===== config.mk =====
export PLATFORM = ihp-sg13g2
export DESIGN_NAME = control_unit
export DESIGN_NICKNAME = d
export VERILOG_FILES = /design/src/rtl/control_unit.sv
export SDC_FILE = /design/constraint.sdc
export NUM_CORES = 1
export LEC_CHECK = 0
export ABC_CLOCK_PERIOD_IN_PS = 4000
export BUFFER_PORTS_ARGS = -buffer_cell sg13g2_buf_2
export CAP_MARGIN = 10
export CORE_MARGIN = 20
export CORE_UTILIZATION = 41
export CTS_BUF_LIST = sg13g2_buf_16
export DETAILED_ROUTE_END_ITERATION = 12
export PLACE_DENSITY = 0.77
export SLEW_MARGIN = 20
export SYNTH_ARGS = -nofsm -noshare
export SYNTH_HDL_FRONTEND = slang
export SYNTH_SLANG_ARGS = --single-unit

===== constraint.sdc =====
create_clock -name clk -period 4 [get_ports clk]
set_input_delay 1.2 -clock clk [delete_from_list [all_inputs] [get_ports clk]]
set_output_delay 1.2 -clock clk [all_outputs]
set_load 0.05 [all_outputs]

===== src/rtl/control_unit.sv =====
// Hard-wired Moore sequencer for the Mini SRC datapath.
// Runs fetch (T0-T2), then an execute sequence (T3-T7) chosen by the opcode
// captured at the T2->T3 edge. Memory-read steps are held for MEM_LAT cycles.
// After the last step of each instruction the sequencer returns to T0, or
// enters HALT if the instruction was halt or stop was high at that edge.
// HALT is left only through clr.
module control_unit #(
    parameter int          MEM_LAT = 1,        // 1..4 cycles per memory read
    parameter logic [4:0]  ALU_ADD = 5'b00011  // ALU code for address/PC adds
) (
    input  logic        clk,
    input  logic        clr,
    input  logic [31:0] IR,
    input  logic        CON_FF,
    input  logic        stop,
    output logic        Pout,
    output logic        MARen,
    output logic        MDRen,
    output logic        MDROut,
    output logic        IRen,
    output logic        Read,
    output logic        Write,
    output logic        Yen,
    output logic        Pen,
    output logic        IncPC,
    output logic        ZHIen,
    output logic        ZLOen,
    output logic        ZHIout,
    output logic        ZLOout,
    output logic        HIen,
    output logic        LOen,
    output logic        HIout,
    output logic        LOout,
    output logic        Cout,
    output logic        Gra,
    output logic        Grb,
    output logic        Grc,
    output logic        Rin,
    output logic        Rout,
    output logic        BAout,
    output logic        ConIn,
    output logic [4:0]  alu_control,
    output logic        run,
    output logic [3:0]  step,
    output logic        done
);

    // Step encoding doubles as the debug step output (HALT reads as 15).
    typedef enum logic [3:0] {
        S_T0   = 4'd0,
        S_T1   = 4'd1,
        S_T2   = 4'd2,
        S_T3   = 4'd3,
        S_T4   = 4'd4,
        S_T5   = 4'd5,
        S_T6   = 4'd6,
        S_T7   = 4'd7,
        S_HALT = 4'd15
    } state_e;

    // Instruction families that share an execute sequence.
    typedef enum logic [3:0] {
        C_LD,
        C_LDI,
        C_ST,
        C_ALU3,     // add..rol: two register operands
        C_IMM,      // addi/andi/ori: register and constant
        C_UNARY,    // neg/not
        C_MULDIV,
        C_BR,
        C_MFHI,
        C_MFLO,
        C_HALT,
        C_NOP       // nop and every undefined opcode
    } op_class_e;

    localparam logic [4:0] OP_LD   = 5'b00000;
    localparam logic [4:0] OP_LDI  = 5'b00001;
    localparam logic [4:0] OP_ST   = 5'b00010;
    localparam logic [4:0] OP_ADD  = 5'b00011;
    localparam logic [4:0] OP_ROL  = 5'b01011;
    localparam logic [4:0] OP_ADDI = 5'b01100;
    localparam logic [4:0] OP_ORI  = 5'b01110;
    localparam logic [4:0] OP_MUL  = 5'b01111;
    localparam logic [4:0] OP_DIV  = 5'b10000;
    localparam logic [4:0] OP_NEG  = 5'b10001;
    localparam logic [4:0] OP_NOT  = 5'b10010;
    localparam logic [4:0] OP_BR   = 5'b10011;
    localparam logic [4:0] OP_MFHI = 5'b11000;
    localparam logic [4:0] OP_MFLO = 5'b11001;
    localparam logic [4:0] OP_HALT = 5'b11011;

    // Last count value of a stretched memory-read step.
    localparam logic [1:0] WAIT_LAST = 2'(MEM_LAT - 1);

    state_e     r_state;
    state_e     w_next;
    logic [4:0] r_op;
    logic [1:0] r_wait;
    op_class_e  w_class;
    logic       w_stretch;
    logic       w_wait_last;
    logic       w_unused_ir;

    // Only the opcode field is consumed here; the rest belongs to the datapath.
    assign w_unused_ir = ^IR[26:0];
    assign w_wait_last = (r_wait == WAIT_LAST);

    // State register, opcode capture at the end of fetch, memory wait counter.
    // NOTE: sequential state uses non-blocking assignments so every register
    // samples pre-edge values regardless of statement order.
    always_ff @(posedge clk) begin
        if (clr) begin
            r_state <= S_T0;
            r_op    <= '0;
            r_wait  <= '0;
        end else begin
            r_state <= w_next;
            if (r_state == S_T2) begin
                r_op <= IR[31:27];
            end
            // Counter runs only inside a stretched step and is cleared
            // otherwise, so each memory read starts from zero.
            if (w_stretch && !w_wait_last) begin
                r_wait <= r_wait + 2'd1;
            end else begin
                r_wait <= '0;
            end
        end
    end

    // Map the captured opcode onto its execute-sequence family.
    always_comb begin
        w_class = C_NOP;
        case (r_op) inside
            OP_LD:             w_class = C_LD;
            OP_LDI:            w_class = C_LDI;
            OP_ST:             w_class = C_ST;
            [OP_ADD:OP_ROL]:   w_class = C_ALU3;
            [OP_ADDI:OP_ORI]:  w_class = C_IMM;
            OP_MUL, OP_DIV:    w_class = C_MULDIV;
            OP_NEG, OP_NOT:    w_class = C_UNARY;
            OP_BR:             w_class = C_BR;
            OP_MFHI:           w_class = C_MFHI;
            OP_MFLO:           w_class = C_MFLO;
            OP_HALT:           w_class = C_HALT;
            default:           w_class = C_NOP;
        endcase
    end

    // Next-step selection and per-step strobe decode.
    // NOTE: every output gets a default before the case so no path leaves a
    // value unassigned, which would otherwise infer a latch.
    always_comb begin
        w_next      = r_state;
        w_stretch   = 1'b0;
        Pout        = 1'b0;
        MARen       = 1'b0;
        MDRen       = 1'b0;
        MDROut      = 1'b0;
        IRen        = 1'b0;
        Read        = 1'b0;
        Write       = 1'b0;
        Yen         = 1'b0;
        Pen         = 1'b0;
        IncPC       = 1'b0;
        ZHIen       = 1'b0;
        ZLOen       = 1'b0;
        ZHIout      = 1'b0;
        ZLOout      = 1'b0;
        HIen        = 1'b0;
        LOen        = 1'b0;
        HIout       = 1'b0;
        LOout       = 1'b0;
        Cout        = 1'b0;
        Gra         = 1'b0;
        Grb         = 1'b0;
        Grc         = 1'b0;
        Rin         = 1'b0;
        Rout        = 1'b0;
        BAout       = 1'b0;
        ConIn       = 1'b0;
        alu_control = 5'd0;
        run         = 1'b1;
        step        = r_state;
        done        = 1'b0;

        case (r_state)
            S_T0: begin
                Pout = 1'b1; MARen = 1'b1; IncPC = 1'b1; ZLOen = 1'b1;
                alu_control = ALU_ADD;
                w_next = S_T1;
            end
            S_T1: begin
                ZLOout = 1'b1; Pen = 1'b1; Read = 1'b1; MDRen = 1'b1;
                w_stretch = 1'b1;
                if (w_wait_last) w_next = S_T2;
            end
            S_T2: begin
                MDROut = 1'b1; IRen = 1'b1;
                w_next = S_T3;
            end
            S_T3: begin
                w_next = S_T4;
                case (w_class)
                    C_LD, C_LDI, C_ST: begin Grb = 1'b1; BAout = 1'b1; Yen = 1'b1; end
                    C_ALU3, C_IMM:     begin Grb = 1'b1; Rout = 1'b1; Yen = 1'b1; end
                    C_UNARY: begin
                        Grb = 1'b1; Rout = 1'b1; ZLOen = 1'b1;
                        alu_control = r_op;
                    end
                    C_MULDIV: begin Gra = 1'b1; Rout = 1'b1; Yen = 1'b1; end
                    C_BR:     begin Gra = 1'b1; Rout = 1'b1; ConIn = 1'b1; end
                    C_MFHI:   begin HIout = 1'b1; Gra = 1'b1; Rin = 1'b1; done = 1'b1; end
                    C_MFLO:   begin LOout = 1'b1; Gra = 1'b1; Rin = 1'b1; done = 1'b1; end
                    default:  done = 1'b1;
                endcase
            end
            S_T4: begin
                w_next = S_T5;
                case (w_class)
                    C_LD, C_LDI, C_ST: begin
                        Cout = 1'b1; ZLOen = 1'b1; alu_control = ALU_ADD;
                    end
                    C_ALU3: begin
                        Grc = 1'b1; Rout = 1'b1; ZLOen = 1'b1; alu_control = r_op;
                    end
                    C_IMM: begin
                        Cout = 1'b1; ZLOen = 1'b1; alu_control = r_op;
                    end
                    C_UNARY: begin ZLOout = 1'b1; Gra = 1'b1; Rin = 1'b1; done = 1'b1; end
                    C_MULDIV: begin
                        Grb = 1'b1; Rout = 1'b1; ZHIen = 1'b1; ZLOen = 1'b1;
                        alu_control = r_op;
                    end
                    C_BR:    begin Pout = 1'b1; Yen = 1'b1; end
                    default: w_next = S_T0;
                endcase
            end
            S_T5: begin
                w_next = S_T6;
                case (w_class)
                    C_LD, C_ST:            begin ZLOout = 1'b1; MARen = 1'b1; end
                    C_LDI, C_ALU3, C_IMM:  begin ZLOout = 1'b1; Gra = 1'b1; Rin = 1'b1; done = 1'b1; end
                    C_MULDIV:              begin ZLOout = 1'b1; LOen = 1'b1; end
                    C_BR: begin
                        Cout = 1'b1; ZLOen = 1'b1; alu_control = ALU_ADD;
                    end
                    default: w_next = S_T0;
                endcase
            end
            S_T6: begin
                w_next = S_T7;
                case (w_class)
                    C_LD: begin
                        Read = 1'b1; MDRen = 1'b1;
                        w_stretch = 1'b1;
                        if (!w_wait_last) w_next = S_T6;
                    end
                    C_ST:     begin Gra = 1'b1; Rout = 1'b1; MDRen = 1'b1; end
                    C_MULDIV: begin ZHIout = 1'b1; HIen = 1'b1; done = 1'b1; end
                    C_BR: begin
                        ZLOout = 1'b1; Pen = CON_FF; done = 1'b1;
                    end
                    default: w_next = S_T0;
                endcase
            end
            S_T7: begin
                w_next = S_T0;
                case (w_class)
                    C_LD:    begin MDROut = 1'b1; Gra = 1'b1; Rin = 1'b1; done = 1'b1; end
                    C_ST:    begin Write = 1'b1; done = 1'b1; end
                    default: ;
                endcase
            end
            S_HALT: begin
                run = 1'b0;
            end
            default: w_next = S_T0;
        endcase

        // Instruction boundary: stop is only honoured here.
        if (done) begin
            w_next = (stop || w_class == C_HALT) ? S_HALT : S_T0;
        end
    end

endmodule


==> out/results.txt, run 1 <==
First-pass GRT wire length: 8589 um
R2R setup slack: 2560 ps
Post-synthesis sequential area ratio: 0.2397
Worst-skew pair later-pin latency: 120 ps
Die Ht: 114.0 um
RSZ-0062 raised after global routing: false
Reg2Reg Depth: 7
Chip width: 114.0 um
Actual slew at the worst max-slew pin: 344.1 ps
Count leader, synth: nand2_1
Htree depth: 1
Top FF cell, synth: dfrbpq_1
Critical path arrival: 1530 ps
Pins over their fanout limit: 0
Resized cells post-CTS: 0
Cells along the critical path: buf_2 -> inv_1 -> o21ai_1 -> buf_2
Drt drc: 0
Power Density: 221.3 nW/um2
Crit. End Element: output port
Synth Area per Inst: 11.77 um2
CTS tree: built
Status: finished clean
WL/cell: 22.17 um
Post-DP HPWL: 4583 um
Number of global-route vias before repair: 1,447
Row cnt: 18
Fin cells: 250
LEAKAGE: 150.1 nW
Initial Utilization: 0.4499
TritonRoute pass-1 iters: 4
Most frequent cells after synthesis: nand2_1 (28), o21ai_1 (20), nor2_1 (19)
Hold Path Sink: r_wait[0]
Gr usage total: 0.05918
Clk slew on worst S/H paths: 20 ps
Final #Nets: 287
Largest cells by area after synthesis: dfrbpq_1 (24%), nand2_1 (9.0%), o21ai_1 (8.1%), a21oi_1 (6.5%), nor2_1 (6.1%)
R2R Path Start: r_op[3]
Cells after Synth: 191
Final Hold Fails: 0
Grt total ovfl: 0
Setup CP Type: primary input to output port
Antenna cells: 0
Synth top area share: 0.2397
Initial DRC Count: 73
CP Launch Type: primary input
Yosys Warn Count: 1
Io pins: 73
Clock tree buffer depth: 2
Final period util: 0.6823
Worst path max stage delay: 160 ps
Synth cell types: 32
Number of placed instances, taps included: 246
Area grow syn2layout: 23.57%
Worst Hold Class: flop to flop
Slew HR: 0.8628
Synth Register Bits: 11
Number of max-cap violations: 0
Initial antenna violation count: 0
PortBufs: 45
CP max stage cell: buf_2
Tot Pwr: 0.6147 mW
Routed wire length: 5542 um
Min cycle time layout: 2729 ps
Post-route ant nets: 0
Dominant cell type by area after synthesis: dfrbpq_1
Final setup viols: 0
Min-Delay Startpoint: r_wait[0]
CTS buffer count: 3
Pins Over Slew Limit: 0
RR Endpoint: step[2]
Vias: 1,486
Share of layout cells above drive strength 1: 0.2080
Hold Path Cell Cnt: 1
Mapped Area: 2248 um2
CORE AREA: 4997 um2
Critical Path RT: 2800 ps
Max rail drop VDD: 2.991 mV
Fin Clk Skew: 0.4085 ps
Post-CTS Repair Setup Buffers: 0
N_taps: 0
CP Max Fanout: 1
Largest net degree at the start of global routing: 9
Most used cell, CP: buf_2
Setup TNS: 0 ps
Clock root cell: buf_16
Placer Congestion: 0.4950
DIE AREA: 13,010 um2
Hold Buf Count CTS: 0
Fmax achieved: 366.4 MHz
Clock tree sinks: 11
Via density: 5.944
where the power goes:
group | switching [mW] | internal (mW)
combinational | 0.209 | 0.0864
clock | 0.0318 | 0.110
sequential | 0.0108 | 0.167
cell families (layout without fill, tap and decap cells):
group	count (synthesis)	in the layout	synth area share
buffers and inverters	24	73	0.1106
AOI/OAI and AO/OA	46	46	0.2009
and+or+nand+nor	106	106	0.4246
muxes	1	1	0.008071
DFF	11	11	0.2397
xor gates and xnor gates	2	2	0.01291
other	1	11	0.003229
state kept, by name, indices dropped and copies added (netlist names):
| signal | cells |
|---|---|
| r_wait | 2 |
| r_op | 5 |
| step | 4 |
per-stage QoR:
stage	area [um2]	utilization	hold slack, ps	setup slack (ps)
after floorplan	2321	-	263.4	1110
after global placement	2636	0.5276	282.2	1273
after detailed placement	2636	0.5276	287.9	1268
after CTS	2778	0.5559	295.2	1266
after global routing	2778	0.5559	309.4	1231
final	2778	0.5559	289.3	1271
worst max path at each step:
stage | from | to
finish | CON_FF | Pen
CTS | CON_FF | Pen
detailed placement | CON_FF | Pen
global route | step[2] | Rout
floorplan | step[1] | Gra
global placement | CON_FF | Pen
area by class of cell:
type / count / area [um2]
Clock buffer: 3 / 136.1
Multi-Input combinational cell: 155 / 1453
Inverter: 10 / 54.43
Clock inverter: 1 / 5.443
Fill cell: 309 / 2219
Sequential cell: 11 / 538.9
Tie cell: 11 / 79.83
Timing Repair Buffer: 59 / 509.8
placed cells by master, fill, tap and decap left out, drive strengths merged, types with 10 or more instances in the layout:
master,count
o21ai,20
tiehi,11
nand2,28
inv,11
buf,62
a21oi,16
nor2,20
dfrbpq,11
nand3,10
routing by layer:
| metal | vias to the layer above | track usage | wire length (um) |
|---|---|---|---|
| Metal1 | 771 | - | - |
| Metal2 | 680 | 0.1526 | 2742 |
| Metal3 | 35 | 0.09171 | 2662 |
| Metal4 | 0 | 0 | 137 |
| Metal5 | - | 0 | 0 |
worst max-delay path, delay by kind of cell:
| family | cells | cell delay [ps] |
|---|---|---|
| buffers and inverters | 3 | 240 |
| AOI/OAI and AO/OA | 1 | 80 |
Power figures use the tool's default switching activity.
==> run 2: changes to the inputs <==
--- a/config.mk
+++ b/config.mk
@@ -5,14 +5,14 @@
 export SDC_FILE = /design/constraint.sdc
 export NUM_CORES = 1
 export LEC_CHECK = 0
-export ABC_CLOCK_PERIOD_IN_PS = 4000
+export ABC_CLOCK_PERIOD_IN_PS = 2500
 export BUFFER_PORTS_ARGS = -buffer_cell sg13g2_buf_2
 export CAP_MARGIN = 10
 export CORE_MARGIN = 20
 export CORE_UTILIZATION = 41
 export CTS_BUF_LIST = sg13g2_buf_16
 export DETAILED_ROUTE_END_ITERATION = 12
-export PLACE_DENSITY = 0.77
+export PLACE_DENSITY = 0.8
 export SLEW_MARGIN = 20
 export SYNTH_ARGS = -nofsm -noshare
 export SYNTH_HDL_FRONTEND = slang
==> constraint.sdc (replaced) <==
create_clock -name clk -period 2.5 [get_ports clk]
set_input_delay 0.75 -clock clk [delete_from_list [all_inputs] [get_ports clk]]
set_output_delay 0.75 -clock clk [all_outputs]
set_load 0.05 [all_outputs]
==> run 2 against run 1 <==
Final cell count is 0.80% higher. Register-to-register slack got worse by 1500 ps. Via count down 2.2%. Hold slack better by 5.4 ps. Sequential cell count unchanged. Highest routed layer is now Metal5. First-iteration DRC count increased by 38%. Sequential share of layout area is 0.10 points lower. Global-route usage increased by 0.065 points. Largest cell class unchanged.
==> out/results.txt, run 2 (same netlist as run 1, synthesis figures left out) <==
Initial DRC Count: 101
Number of global-route vias before repair: 1,470
Register name with the most flops: r_op
Via density: 5.770
Final period util: 0.8549
Area grow syn2layout: 24.21%
Combinational Power Share: 0.484
Crit-path leading delay family: simple AND/OR/NAND/NOR gates
Post-route cell area: 2792 um2
Cells along the critical path: buf_1 -> or3_1 -> nor4_2 -> nor2_1 -> o21ai_1 -> nand3b_1 -> buf_2
Worst path max stage delay: 220 ps
Clock tree sinks: 11
Min cycle time layout: 2137 ps
WL/cell: 21.79 um
Tot Pwr: 0.9867 mW
Grt total ovfl: 0
CTS buffer count: 3
Fmax achieved: 467.9 MHz
Hold Buf Count CTS: 0
Clk slew on worst S/H paths: 20 ps
Row cnt: 18
Fin Clk Skew: 0.1591 ps
Setup TNS: 0 ps
Pins over their fanout limit: 0
RSZ-0062 raised after global routing: false
Clock network power share: 0.231
Commonest cells after routing, fill and taps aside: buf_2 (45), nand2_1 (28), o21ai_1 (20), nor2_1 (19)
Final setup viols: 0
First-pass GRT wire length: 8733 um
Drt drc: 0
Critical Path RT: 1750 ps
Resized cells post-CTS: 0
CORE AREA: 4997 um2
Clock root cell: buf_16
Status: finished clean
Multi-input gate area: 1453 um2
Htree depth: 1
Io pins: 73
CP Launch Type: flop
Final Hold Fails: 0
Placer Congestion: 0.5034
Largest net degree at the start of global routing: 9
Power share of the sequential group: 0.286
Clock tree buffer depth: 2
Worst Hold Class: flop to flop
Slew HR: 0.8603
Power Density: 353.4 nW/um2
Die Ht: 114.0 um
Post-DP HPWL: 4511 um
TritonRoute pass-1 iters: 5
DIE AREA: 13,010 um2
CP max stage cell: or3_1
Initial antenna violation count: 0
Initial Utilization: 0.4499
Share of layout cells above drive strength 1: 0.2063
Psw: 0.4037 mW
Worst Hold Margin: 294.8 ps
Final #Nets: 289
Fill cells: 323
Antenna cells: 0
Post-route ant nets: 0
Chip width: 114.0 um
WP buf/inv: 2
Setup CP Type: flop to output port
Number of max-cap violations: 0
CP Max Fanout: 6
DP Area: 2651 um2
Cell Int Power: 0.5828 mW
Most common cell after layout, fill and taps aside: buf_2
Post-CTS Repair Setup Buffers: 0
Critical path arrival: 1390 ps
Actual slew at the worst max-slew pin: 350.2 ps
Max rail drop VDD: 2.785 mV
Max reg flops: 5
Worst-skew pair later-pin latency: 120 ps
Crit. End Element: output port
PortBufs: 45
Routed wire length: 5490 um
CTS tree: built
Gr usage total: 0.05983
Worst setup margin: 362.8 ps
Switching Share: 0.4092
Register area: 538.9 um2
N_taps: 0
Vias: 1,454
Pins Over Slew Limit: 0
LEAKAGE: 146.4 nW
Place WS: 496.7 ps
[run 2: worst paths after layout]
path              slack (ps)       from  depth (start not counted)   endpoint
hold / removal           290  r_wait[0]                          1  r_wait[0]
hold reg to reg          290  r_wait[0]                          1  r_wait[0]
setup reg to reg        1040    r_op[0]                          7    step[1]
setup / recovery         360    r_op[2]                          7        Gra
[run 2: metal layers]
layer	routed length (um)	GRT usage	up-vias
Metal1	-	-	773
Metal2	2819	0.1556	642
Metal3	2523	0.09171	37
Metal4	145	0	2
Metal5	1	0	-
[run 2: area by class of cell]
class / instances / area share
Multi-Input combinational cell: 155 / 0.5205
Sequential cell: 11 / 0.1930
Inverter: 10 / 0.01949
Clock inverter: 1 / 0.001949
Clock buffer: 3 / 0.04873
Tie cell: 11 / 0.02859
Timing Repair Buffer: 61 / 0.1878
[run 2: through the flow]
| step | instances | utilization |
|---|---|---|
| 6_report | 252 | 0.5588 |
| 3_3_place_gp | 248 | 0.5305 |
| 3_5_place_dp | 248 | 0.5305 |
| 5_1_grt | 252 | 0.5588 |
| 4_1_cts | 252 | 0.5588 |
| 2_1_floorplan | 201 | - |
[run 2: power by group through the flow]
stage	logic [mW]	registers (mW)	clock network, mW
after detailed placement	0.477	0.284	0
after global routing	0.512	0.285	0.237
after global placement	0.474	0.283	0
after floorplan	0.351	0.296	0
final	0.477	0.282	0.228
after CTS	0.480	0.282	0.230
